## src/rtl/rr_mux_arbiter.sv

```systemverilog
// Four-requester round-robin arbiter with burst limiting; the registered one-hot
// grant also selects the shared 4:1 AND-OR data mux.
module rr_mux_arbiter #(
  parameter int unsigned MAX_BURST = 4
) (
  input  logic       clk_i,
  input  logic       reset_i,
  input  logic [3:0] req_i,
  input  logic [3:0] a_i,
  output logic [3:0] grant_o,
  output logic [1:0] owner_o,
  output logic       busy_o,
  output logic       y_o,
  output logic       dbg_state_o,
  output logic [1:0] dbg_ptr_o,
  output logic [3:0] dbg_cnt_o
);

  localparam logic [3:0] MAX_CNT = 4'(MAX_BURST);

  typedef enum logic {
    IDLE  = 1'b0,
    GRANT = 1'b1
  } state_e;

  state_e     state_q, state_d;
  logic [3:0] grant_q, grant_d;
  logic [1:0] owner_q, owner_d;
  logic [1:0] ptr_q, ptr_d;
  logic [3:0] cnt_q, cnt_d;

  logic [3:0] others;
  logic [2:0] pick_idle;
  logic [2:0] pick_next;
  logic       take;
  logic [1:0] win;

  // Returns {found, index} of the first set bit searching upward from start, modulo 4.
  function automatic logic [2:0] rr_pick(input logic [3:0] req, input logic [1:0] start);
    logic [2:0] res;
    logic [1:0] idx;
    res = 3'b000;
    for (int i = 3; i >= 0; i--) begin
      idx = start + 2'(i);
      if (req[idx]) res = {1'b1, idx};
    end
    return res;
  endfunction

  always_comb begin
    state_d   = state_q;
    grant_d   = grant_q;
    owner_d   = owner_q;
    ptr_d     = ptr_q;
    cnt_d     = cnt_q;
    take      = 1'b0;
    win       = 2'd0;
    others    = req_i & ~grant_q;
    pick_idle = rr_pick(req_i, ptr_q);
    pick_next = rr_pick(others, owner_q + 2'd1);

    case (state_q)
      IDLE: begin
        if (pick_idle[2]) begin
          take = 1'b1;
          win  = pick_idle[1:0];
        end
      end
      GRANT: begin
        if (!req_i[owner_q]) begin
          if (pick_next[2]) begin
            take = 1'b1;
            win  = pick_next[1:0];
          end else begin
            state_d = IDLE;
            grant_d = 4'b0000;
            owner_d = 2'd0;
            cnt_d   = 4'd0;
          end
        end else if (cnt_q < MAX_CNT) begin
          cnt_d = cnt_q + 4'd1;
        end else if (pick_next[2]) begin
          take = 1'b1;
          win  = pick_next[1:0];
        end else begin
          // Sole requester at the burst limit keeps the grant with a fresh burst.
          cnt_d = 4'd1;
        end
      end
      default: state_d = IDLE;
    endcase

    if (take) begin
      state_d = GRANT;
      grant_d = 4'b0001 << win;
      owner_d = win;
      cnt_d   = 4'd1;
      ptr_d   = win + 2'd1;
    end
  end

  always_ff @(posedge clk_i or posedge reset_i) begin
    if (reset_i) begin
      state_q <= IDLE;
      grant_q <= 4'b0000;
      owner_q <= 2'd0;
      ptr_q   <= 2'd0;
      cnt_q   <= 4'd0;
    end else begin
      state_q <= state_d;
      grant_q <= grant_d;
      owner_q <= owner_d;
      ptr_q   <= ptr_d;
      cnt_q   <= cnt_d;
    end
  end

  assign grant_o     = grant_q;
  assign owner_o     = owner_q;
  assign busy_o      = (state_q == GRANT);
  // Mux path is purely combinational from the registered select.
  assign y_o         = |(grant_q & a_i);
  assign dbg_state_o = state_q;
  assign dbg_ptr_o   = ptr_q;
  assign dbg_cnt_o   = cnt_q;

endmodule

```

## config.mk

```make
export PLATFORM = asap7
export DESIGN_NAME = rr_mux_arbiter
export DESIGN_NICKNAME = d
export VERILOG_FILES = /design/src/rtl/rr_mux_arbiter.sv
export SDC_FILE = /design/constraint.sdc
export NUM_CORES = 1
export LEC_CHECK = 0
export ABC_AREA = 1
export BUFFER_PORTS_ARGS = -buffer_cell BUFx2_ASAP7_75t_R
export CORE_ASPECT_RATIO = 1.25
export CORE_MARGIN = 3
export CORE_UTILIZATION = 50
export CORNER = BC
export DETAILED_ROUTE_END_ITERATION = 8
export PLACE_DENSITY = 0.71
export SLEW_MARGIN = 15
export SYNTH_ARGS = -nofsm -noshare
export SYNTH_HDL_FRONTEND = slang
export SYNTH_SLANG_ARGS = --single-unit
```

## constraint.sdc

```tcl
# times in ps, capacitances in fF
create_clock -name clk_i -period 280 [get_ports clk_i]
set_input_delay 14 -clock clk_i [delete_from_list [all_inputs] [get_ports clk_i]]
set_output_delay 14 -clock clk_i [all_outputs]
set_load 2 [all_outputs]
```

# After elaboration in Yosys (flattened, before gate mapping)
# Index checks and enable logic that the tools add are counted.
# Widths: inputs -> output; s select.
# op_classes
shifts	1
eq_ne	4
mux	52
n_lt_le_gt_ge	10
n_reduce_logical	4
n_addsub	9
n_bitwise	4
# op_table
op	count
$mux 4	9
$lt 2x3->1 const B	9
$mux 3	8
$bmux 1 s2	9
$mux 1	16
$mux 2	8
$add 2x1->2 const B	4
$add 2x2->2 const B	4
$and 4x4->4	2
$ne 3x1->1 const B	2
$reduce_and 3->1	2
$add 4x1->4 const B	1
$lt 4x3->1 const B	1
$not 4->4	1
$pmux 2 s2	1
$reduce_or 4->1	1
$shl 1x2->4 const A	1
$ne 2x1->1 const B	1
$ne 2x2->1 const B	1
$pmux 1 s2	1
$reduce_bool 2->1	1
$not 1->1	1
# word_totals
wordCells	89
out_inout_bits	15
regBits	13
in_bits	10

# Logic depth before layout (Yosys ltp)
# Gate-level depths: netlist (run 1).
# depth
word_depth	14
depth_mapped	13
mapped_depth_nobuf	11

# Least setup slack after synthesis (run 1)
# Ideal clock, no wire load.
# synth_path
kind	reg2reg
from	register owner_q[0], in the netlist owner_o[0]
to	register owner_q[0], in the netlist owner_o[0]
setup_ps	14.7
stages_incl_launch_ff	13
synth_period_minus_slack_ps	220.5
arrival_ps	205.8
setup_slack_ps	59.5
n_path_buf	2
required_time_ps	265.3
cell_sequence	DFFASRHQNx1 > BUFx12f > INVx8 > BUFx12f > AOI21x1 > OAI22x1 > NOR2x2 > NOR2x2 > OAI21x1 > NOR2x2 > NOR2x2 > INVx2 > AO21x2
# synth_via
elab_chain_cells	14
elab_cells_between_ends	31
cone_classes	add/sub (4); eq/ne (2); mux (23); reduce/logical (2)
# synth_lines
item	line	rtl
from (decl)	28	logic [1:0] owner_q, owner_d;
from (signal assigned)	112	owner_q <= owner_d;
$add 2x1->2	60	pick_next = rr_pick(others, owner_q + 2'd1);
$add 2x2->2	44	idx = start + 2'(i);
$bmux 1 s2	45	if (req[idx]) res = {1'b1, idx};
$mux 1 (implied by the code)	45	
$mux 3 (4 in series)	45	
$mux 1	71, 82	
$mux 1	80	end else if (cnt_q < MAX_CNT) begin
$mux 1	70	if (!req_i[owner_q]) begin
$pmux 1 s2	62	case (state_q)
$ne 2x2->1 (no line) (tied with other cells)	--	
$reduce_and 3->1 (no line)	--	
# Parallel ways exist; a longest one is shown, timed or not. The select of a mux whose other input is x is not followed.
# A chain may end at the register's enable or synchronous reset.

# Final worst setup path (run 1)
# layout_path
from	register ptr_q[0], in the netlist dbg_ptr_o[0]
to	register owner_q[0], in the netlist owner_o[0]
# layout_via
elab_chain_cells	11
elab_cells_between_ends	24
cone_classes	add/sub (3); eq/ne (2); mux (17); reduce/logical (2)
# layout_lines
item	line	rtl
from (decl)	29	logic [1:0] ptr_q, ptr_d;
from (signal assigned)	113	ptr_q <= ptr_d;
$add 2x2->2	44	
$bmux 1 s2	45	
$mux 1 (implied by the code)	45	
$mux 3 (3 in series)	45	
$mux 3 (*)	45	
$mux 1	64	if (pick_idle[2]) begin
$pmux 1 s2	62	
$ne 2x2->1 (no line) (tied with other cells)	--	
$reduce_and 3->1 (no line)	--	
# Every way passes the cells marked *; elsewhere a longest branch is shown, timed or not. The select of a mux whose other input is x is not followed.

==> flow_summary.toml, run 1 <==
[yosys]
synth_compound_area_frac = 0.323
synthCells = 204
syn_area_per_cell_um2 = 0.117
yosys-top-cells-area = "DFFASRHQNx1 (19%), AOI21x1 (15%), NAND2x1 (15%)"
ys_warn_count = 1
synth_fa_ha_area_frac = 0
netlist_area_um2 = 23.8
synth_cell_types = 33
synth_top_area_frac = 0.191
synth_comb_area_leader = "compound AO/OA/AOI/OAI gates"
seq_area_frac_synth = 0.191
synth_area_leader_cell = "DFFASRHQNx1"
synth_simple_gate_area_share = 0.318
synth-xor-area-share = 0.0276
synth_seq_cells = 12

[global_route]
grt_use_total = 0.0368
gr-total-overflow = 0
grt_start_max_net_pins = 17
grt_pass1_vias = 1660
grt_pass1_wl_um = 817

[sta]
rsz0062_at_grt = "no"
max_slew.worst_pin.slew_ps = 73.5
finalSetupViolCount = 0
skew_ps = 2.02
finalHoldViolCount = 0
worst_slack_ps = 38.7
relSlewSlack = 0.770
tns_ps = 0
fmax_ghz = 4.14
fin_crit_ps = 241
fin_crit_sh = 0.862
slew_violations = 0

[drt]
drc = 0
dr.pass1.iters = 3
routed_via_density = 5.97
drt-total-wl_um = 493
first_iter_violations = 75
ant_nets = 0
via_count = 1726
wl_per_cell_um = 1.71

[place]
placement.setup.worst_slack_ps = 41.3
routabilityCongestion = 0.506
placed_cells = 284
dpl-instance-area_um2 = 26.2
hpwl_um = 428
io_buffers = 23

[clock_network]
cts.sinks = 12
ctsRootBufferMaster = "BUFx2"
ctsResizeCount = 0
clockBufferDepth = 2
clk_latency_ps = 30
cts_hold_buffers = 1
cts_tree = "built"
htree_num_levels = 1
cts_setup_buffers = 0
numCtsBuffers = 3
clkSlewWorstSetupHoldPaths_ps = 17

[finish]
design_area_um2 = 26.7
multi_input_area_um2 = 15.9
area_delta_synth_final_pct = 12.1
stdcell_count = 289
drive_gt1_frac = 0.230
seqCellArea_um2 = 4.55
n_antenna_cell = 0
fin_nets = 246
fillers = 267
utilization = 0.599

[power]
ir_worst_vdd_mv = 6.71
p_per_area_nw_per_um2 = 40300
p_leak_nw = 13.8

[die]
core-area_um2 = 44.5
row_count = 27
die_w_um = 12.2
start_util = 0.535
die_h_um = 13.7
dieArea_um2 = 167
ios = 25

[critical_path]
ff2ff_setup_slack_ps = 39
arrival_ps = 260
critPathMostFrequentCell = "AOI21x1"
cpPeakStageDelay_ps = 62
cp.required_ps = 299
reg2reg_from = "dbg_ptr_o[0]"
critPathCaptureType = "flop"
r2r_cells = 10
r2r-end = "owner_o[0]"
path_class = "flop to flop"
cp_cell_sequence = "BUFx3, NAND2x1, AOI21x1, NOR2x1, INVx1, AO21x1, AOI21x1, NOR2x2, INVx2, AO21x2"
cp-start-kind = "flop"
slowest_stage = "DFFASRHQNx1"
worst-path-max-fanout = 7

[worst_hold_path]
hold_path.class = "input pin to async pin"

[job]
drv_cap = 0

[outcome]
status = "complete, no violations"
[state kept, by name, indices dropped and copies added (netlist names)]
| register | flops |
|---|---|
| owner_o | 2 |
| busy_o | 1 |
| grant_o | 4 |
| dbg_ptr_o | 2 |
| dbg_cnt_o | 3 |
[layout make-up]
class / instances / area share
Sequential cell: 12 / 0.171
Timing Repair Buffer: 27 / 0.0776
Inverter: 33 / 0.0601
Tap cell: 54 / 0.0590
Multi-Input combinational cell: 146 / 0.597
Clock buffer: 4 / 0.0148
Tie cell: 13 / 0.0213
[kinds of logic (layout without fill, tap and decap cells)]
group,count (synthesis),in the layout
buffers and inverters,44,64
other,2,13
DFF,12,12
and+or+nand+nor,76,76
AOI/OAI and AO/OA,66,66
xor gates and xnor gates,4,4
[report_power, final]
| part | total [mW] | leakage [nW] | switching (mW) | internal, mW |
|---|---|---|---|---|
| combinational | 0.877 | 12.2 | 0.572 | 0.305 |
| sequential | 0.147 | 1.36 | 0.0429 | 0.104 |
| clock | 0.0527 | 0.283 | 0.0223 | 0.0304 |
| total | 1.08 | 13.8 | 0.637 | 0.439 |
[Yosys cell counts (all sizes together)]
library cell	count
AND3	2
AO21	5
AO22	1
AO221	1
AO32	2
AOI21	31
AOI22	1
BUF	11
DFFASRHQN	12
INV	33
NAND2	45
NAND3	1
NOR2	25
NOR3	1
OA21	1
OAI21	22
OAI22	2
OR3	1
OR4	1
TIEHI	1
TIELO	1
XNOR2	1
XOR2	3
[placed cells by master, fill, tap and decap left out, types with 5 or more instances in the layout]
master and instances:
DFFASRHQNx1 12, NOR2x1 17, NOR2x2 8, OAI21x1 22
NAND2x2 5, NAND2x1 40, TIEHIx1 12, INVx1 28
AOI21x1 31, BUFx2 27
[through the flow]
stage / hold WS (ps) / power [mW]
4_1_cts: 8.81 / 1.08
5_1_grt: 9.46 / 1.13
2_1_floorplan: 15.1 / 0.958
3_3_place_gp: 30.7 / 1.03
6_report: 8.61 / 1.08
3_5_place_dp: 31.1 / 1.03
[metal layers]
metal	vias to the layer above	global-route usage	wire, µm
M6	0	0	0
M7	-	0	0
M5	0	0.0151	31
M1	695	-	-
M4	28	0.0142	36
M3	71	0.0809	267
M2	932	0.0668	157
[critical path: cells and delay by family, from the launching register on]
kind            cells  cell delay, ps
compound gates      4              66
buf+inv             3              50
simple gates        3              49
flops               1              62
[worst max path at each step]
stage                       startpoint          to  slack [ps]  cells after the start
after floorplan             owner_o[0]  owner_o[0]          59                     12
after global placement    dbg_ptr_o[0]  owner_o[0]          42                     10
after detailed placement  dbg_ptr_o[0]  owner_o[0]          41                     10
after CTS                 dbg_ptr_o[0]  owner_o[0]          40                     10
after global routing      dbg_ptr_o[0]  owner_o[0]          29                     10
final                     dbg_ptr_o[0]  owner_o[0]          39                     10
Power figures use the tool's default switching activity.
==> run 2, diff against run 1 <==
Settings changed: ABC_AREA 1 to default, PLACE_DENSITY 0.71 to 0.74.
==> flow_summary.toml, run 2 <==
[outcome]
status = "complete, no violations"

[sta]
fmax_ghz = 4.72
max_slew.worst_pin.slew_ps = 73.5
fin_crit_sh = 0.757
tns_ps = 0
finalHoldViolCount = 0
slew_violations = 0
finalSetupViolCount = 0
relSlewSlack = 0.770
fin_crit_ps = 212
rsz0062_at_grt = "no"
skew_ps = 2.13

[critical_path]
arrival_ps = 229
cp-start-kind = "flop"
cpPeakStageDelay_ps = 69
path_class = "flop to flop"
crit_buf_inv = 0
critPathCaptureType = "flop"
cp_cell_sequence = "AND2x4, AO21x2, AOI221x1, AO31x2, XNOR2x2, OAI21x1"
critical-path-top-delay-family = "compound AO/OA/AOI/OAI gates"
cp.required_ps = 297
slowest_stage = "DFFASRHQNx1"
worst-path-max-fanout = 8

[clock_network]
htree_num_levels = 1
clk_latency_ps = 30
clkSlewWorstSetupHoldPaths_ps = 16
cts_tree = "built"
clockBufferDepth = 2
ctsResizeCount = 0
ctsRootBufferMaster = "BUFx2"
numCtsBuffers = 3
cts.sinks = 12

[finish]
mostFrequentLayoutCell = "BUFx2"
drive_gt1_frac = 0.359
fillers = 174
seqCellArea_um2 = 4.55
fin_nets = 154
layout_common_cells = "BUFx2 (27), INVx1 (14), DFFASRHQNx1 (12), TIEHIx1 (12), NAND2x1 (11)"
utilization = 0.643
multi_input_area_um2 = 8.65
n_antenna_cell = 0
area_delta_synth_final_pct = 18.3
largest_reg_flops = 4

[yosys]
synthCells = 112
synth_ff_type = "DFFASRHQNx1"
synthTopCellsByCount = "INVx1 (14), DFFASRHQNx1 (12), NAND2x1 (11)"
synth_top_area_frac = 0.304
synth_area_leader_cell = "DFFASRHQNx1"
netlist_area_um2 = 15.0
yosys-top-cells-area = "DFFASRHQNx1 (30%), NAND2x1 (6.4%), AO21x1 (5.3%)"
yosysMostFrequentCell = "INVx1"
seq_area_frac_synth = 0.304
synth_seq_cells = 12
syn_area_per_cell_um2 = 0.134
async_flop_share = 1.00
ys_warn_count = 1
synth_cell_types = 36

[global_route]
grt_use_total = 0.0321
grt_start_max_net_pins = 13
gr-total-overflow = 0
grt_pass1_vias = 1087
grt_pass1_wl_um = 552

[drt]
wl_m3_um = 166
drc = 0
ant_nets = 0
first_iter_violations = 24
drt-total-wl_um = 348
routed_via_density = 6.20
wl_per_cell_um = 1.89
dr.pass1.iters = 2
highest_layer = "M5"
m2_length_um = 113
m4_length_um = 36
via_count = 1140

[job]
drv_cap = 0

[die]
ios = 25
die_w_um = 10.9
core-area_um2 = 27.6
start_util = 0.543
dieArea_um2 = 132
die_h_um = 12.1
row_count = 21

[power]
pwr-share-seq = 0.269
ir_worst_vdd_mv = 12.4
p_comb_frac = 0.671
internal_power_uw = 299
clockPowerShare = 0.060
p_sw_frac = 0.480
finalPower_uw = 576
switchingPower_uw = 277
p_leak_nw = 8.35
p_per_area_nw_per_um2 = 32500

[place]
io_buffers = 23
routabilityCongestion = 0.499
hpwl_um = 293

[worst_hold_path]
hold_path.class = "input pin to async pin"
==> run 2: changes by cell type in the layout (fill, tap and decap cells not counted), sizes merged, moves of 3 or more <==
cell	change
NAND2	-34
AOI21	-28
NOR2	-22
INV	-17
OAI21	-16
AO21	+7
AND2	+6
BUF	-4
AO31	+3
AOI22	+3
OA211	+3
XOR2	-3
==> run 2: cell type report <==
| type | count | area share |
|---|---|---|
| Timing Repair Buffer | 24 | 0.0988 |
| Tie cell | 13 | 0.0321 |
| Sequential cell | 12 | 0.257 |
| Multi-Input combinational cell | 74 | 0.488 |
| Inverter | 16 | 0.0428 |
| Tap cell | 42 | 0.0691 |
| Clock buffer | 3 | 0.0123 |
==> run 2: logic make-up after synthesis <==
logic type	Yosys count	synth area share
buf+inv	24	0.113
compound gates	44	0.376
simple gates	29	0.191
flops	12	0.304
xor+xnor	1	0.0107
other cells	2	0.00584
==> run 2: through the flow <==
step	hold WS, ps	cell area, µm²	setup slack (ps)	instances
floorplan	15.1	15.5	92.8	123
global placement	30.9	17.4	73.5	180
detailed placement	31.3	17.4	71.4	180
CTS	10.4	17.7	69.8	184
global route	11.6	17.7	64.7	184
finish	9.85	17.7	68.1	184
==> run 2: power by group through the flow <==
| stage | clock network [mW] | logic [mW] | registers (mW) |
|---|---|---|---|
| after CTS | 0.0348 | 0.391 | 0.155 |
| after detailed placement | 0 | 0.388 | 0.157 |
| after global routing | 0.0370 | 0.408 | 0.158 |
| after global placement | 0 | 0.385 | 0.157 |
| final | 0.0345 | 0.387 | 0.155 |
| after floorplan | 0 | 0.352 | 0.139 |
==> run 2: what timing repair did <==
item / in CTS / in global routing
setup buffers: 0 / 0
hold buffers: 1 / 0
endpoints found under the hold margin: 12 / 0
==> run 2: worst paths after layout <==
check / start / to / slack [ps] / cells after the start
setup / recovery: owner_o[1] / dbg_ptr_o[1] / 68 / 6
hold / removal: reset_i / grant_o[1] / 10 / 3
setup reg to reg: owner_o[1] / dbg_ptr_o[1] / 68 / 6
hold reg to reg: dbg_cnt_o[2] / dbg_cnt_o[2] / 42 / 1
max in group asynchronous: reset_i / busy_o / 256 / 3
min in group clk_i: req_i[3] / busy_o / 27 / 4
==> run 2: metal layers <==
metal  GRT usage  up-vias
M7             0        -
M6             0        0
M5        0.0186        0
M4        0.0178       21
M3        0.0608       63
M2        0.0600      618
M1             -      438
==> run 2: worst min-delay path, cell delays in order <==
cell and delay, ps:
BUFx2 10, BUFx2 12, INVx1 30
==> run 3, diff against run 2 <==
Clock period 280 ps to 200 ps, I/O delays scaled along.
==> flow_summary.toml, run 3 (synthesis results as in run 2) <==
[outcome]
status = "complete, no violations"

[power]
ir_worst_vdd_mv = 20.4
p_leak_nw = 8.86
clockPowerShare = 0.056
p_comb_frac = 0.709
internal_power_uw = 455
p_per_area_nw_per_um2 = 46500
pwr-share-seq = 0.234
p_sw_frac = 0.467
switchingPower_uw = 398

[die]
dieArea_um2 = 132
ios = 25
die_w_um = 10.9
start_util = 0.543
core-area_um2 = 27.6
row_count = 21
die_h_um = 12.1

[global_route]
grt_pass1_wl_um = 538
gr-total-overflow = 0
grt_pass1_vias = 1099
grt_start_max_net_pins = 13
grt_use_total = 0.0315

[sta]
fin_crit_sh = 0.958
tns_ps = 0
finalSetupViolCount = 0
max_slew.worst_pin.slew_ps = 73.8
worst_slack_ps = 8.39
slew_violations = 0
skew_ps = 1.97
rsz0062_at_grt = "no"
fmax_ghz = 5.22
finalHoldViolCount = 0
relSlewSlack = 0.769
fin_crit_ps = 192

[clock_network]
ctsRootBufferMaster = "BUFx2"
numCtsBuffers = 3
clkSlewWorstSetupHoldPaths_ps = 16
cts.sinks = 12
clockBufferDepth = 2
cts_tree = "built"
cts_setup_buffers = 0
htree_num_levels = 1
clk_latency_ps = 30

[critical_path]
cp.required_ps = 218
worst-path-max-fanout = 5
path_class = "flop to flop"
arrival_ps = 209
cp-start-kind = "flop"
critPathCaptureType = "flop"

[finish]
n_antenna_cell = 0
drive_gt1_frac = 0.389
largest_reg_flops = 4
mostFrequentLayoutCell = "BUFx2"
layout_common_cells = "BUFx2 (27), INVx1 (14), DFFASRHQNx1 (12), TIEHIx1 (12), NAND2x1 (11)"
fillers = 156
fin_nets = 161
area_delta_synth_final_pct = 22.4

[place]
hpwl_um = 293
placement.setup.worst_slack_ps = 10.6
routabilityCongestion = 0.500
io_buffers = 23

[drt]
via_count = 1163
first_iter_violations = 19
drc = 0
drt-total-wl_um = 341
routed_via_density = 6.09
ant_nets = 0
wl_per_cell_um = 1.79
dr.pass1.iters = 2

[job]
drv_cap = 0

[worst_hold_path]
hold_path.class = "input pin to async pin"
## run 3: cell count changes in the layout (fill, tap and decap cells not counted)
cell / previous run / this run
BUFx3: 0 / 7
## run 3: area by class of cell
class,instances,area (µm²),share of cell area
timing repair buffer,31,2.36,0.129
tap,42,1.22,0.0668
inverter,16,0.758,0.0414
tie,13,0.569,0.0310
clock buffer,3,0.219,0.0119
sequential,12,4.55,0.248
multi-input combinational,74,8.65,0.472
## run 3: stage by stage
step | utilization | std cells | hold slack (ps) | area, µm² | power [mW]
after floorplan | - | 123 | 11.1 | 15.5 | 0.687
after global placement | 0.654 | 187 | 26.3 | 18.0 | 0.804
after detailed placement | 0.654 | 187 | 27.1 | 18.0 | 0.808
after CTS | 0.665 | 191 | 6.17 | 18.3 | 0.857
after global routing | 0.665 | 191 | 6.75 | 18.3 | 0.890
final | 0.665 | 191 | 5.91 | 18.3 | 0.853
## run 3: power groups by stage
| stage | clock (mW) | sequential, mW | combinational, mW |
|---|---|---|---|
| 2_1_floorplan | 0 | 0.194 | 0.493 |
| 3_3_place_gp | 0 | 0.201 | 0.602 |
| 3_5_place_dp | 0 | 0.202 | 0.606 |
| 4_1_cts | 0.0488 | 0.200 | 0.609 |
| 5_1_grt | 0.0527 | 0.205 | 0.632 |
| 6_report | 0.0480 | 0.200 | 0.605 |
## run 3: final timing paths
| kind | to | depth (start not counted) | startpoint | slack (ps) |
|---|---|---|---|---|
| setup reg to reg | grant_o[0] | 6 | grant_o[1] | 8 |
| min in group clk_i | busy_o | 4 | req_i[3] | 23 |
| hold / removal | grant_o[2] | 3 | reset_i | 6 |
| max in group asynchronous | busy_o | 3 | reset_i | 179 |
| setup / recovery | grant_o[0] | 6 | grant_o[1] | 8 |
| hold reg to reg | dbg_cnt_o[2] | 1 | dbg_cnt_o[2] | 42 |
## run 3: worst max-delay path, cell delays in order (launching register included)
cell	delay, ps
DFFASRHQNx1	57
AND2x4	22
OA211x2	26
OR3x1	22
AO21x2	20
AO21x2	22
OAI21x1	9
## run 3: what timing repair did
item	in CTS	in global routing
hold buffers	1	0
endpoints found under the hold margin	12	0
gates resized for setup	0	0
## run 3: layer usage
layer | track usage | vias to the layer above | routed length, µm
M7 | 0 | - | 0
M5 | 0.0177 | 0 | 26
M4 | 0.0172 | 20 | 34
M3 | 0.0606 | 57 | 164
M6 | 0 | 0 | 0
M1 | - | 452 | -
M2 | 0.0587 | 634 | 116
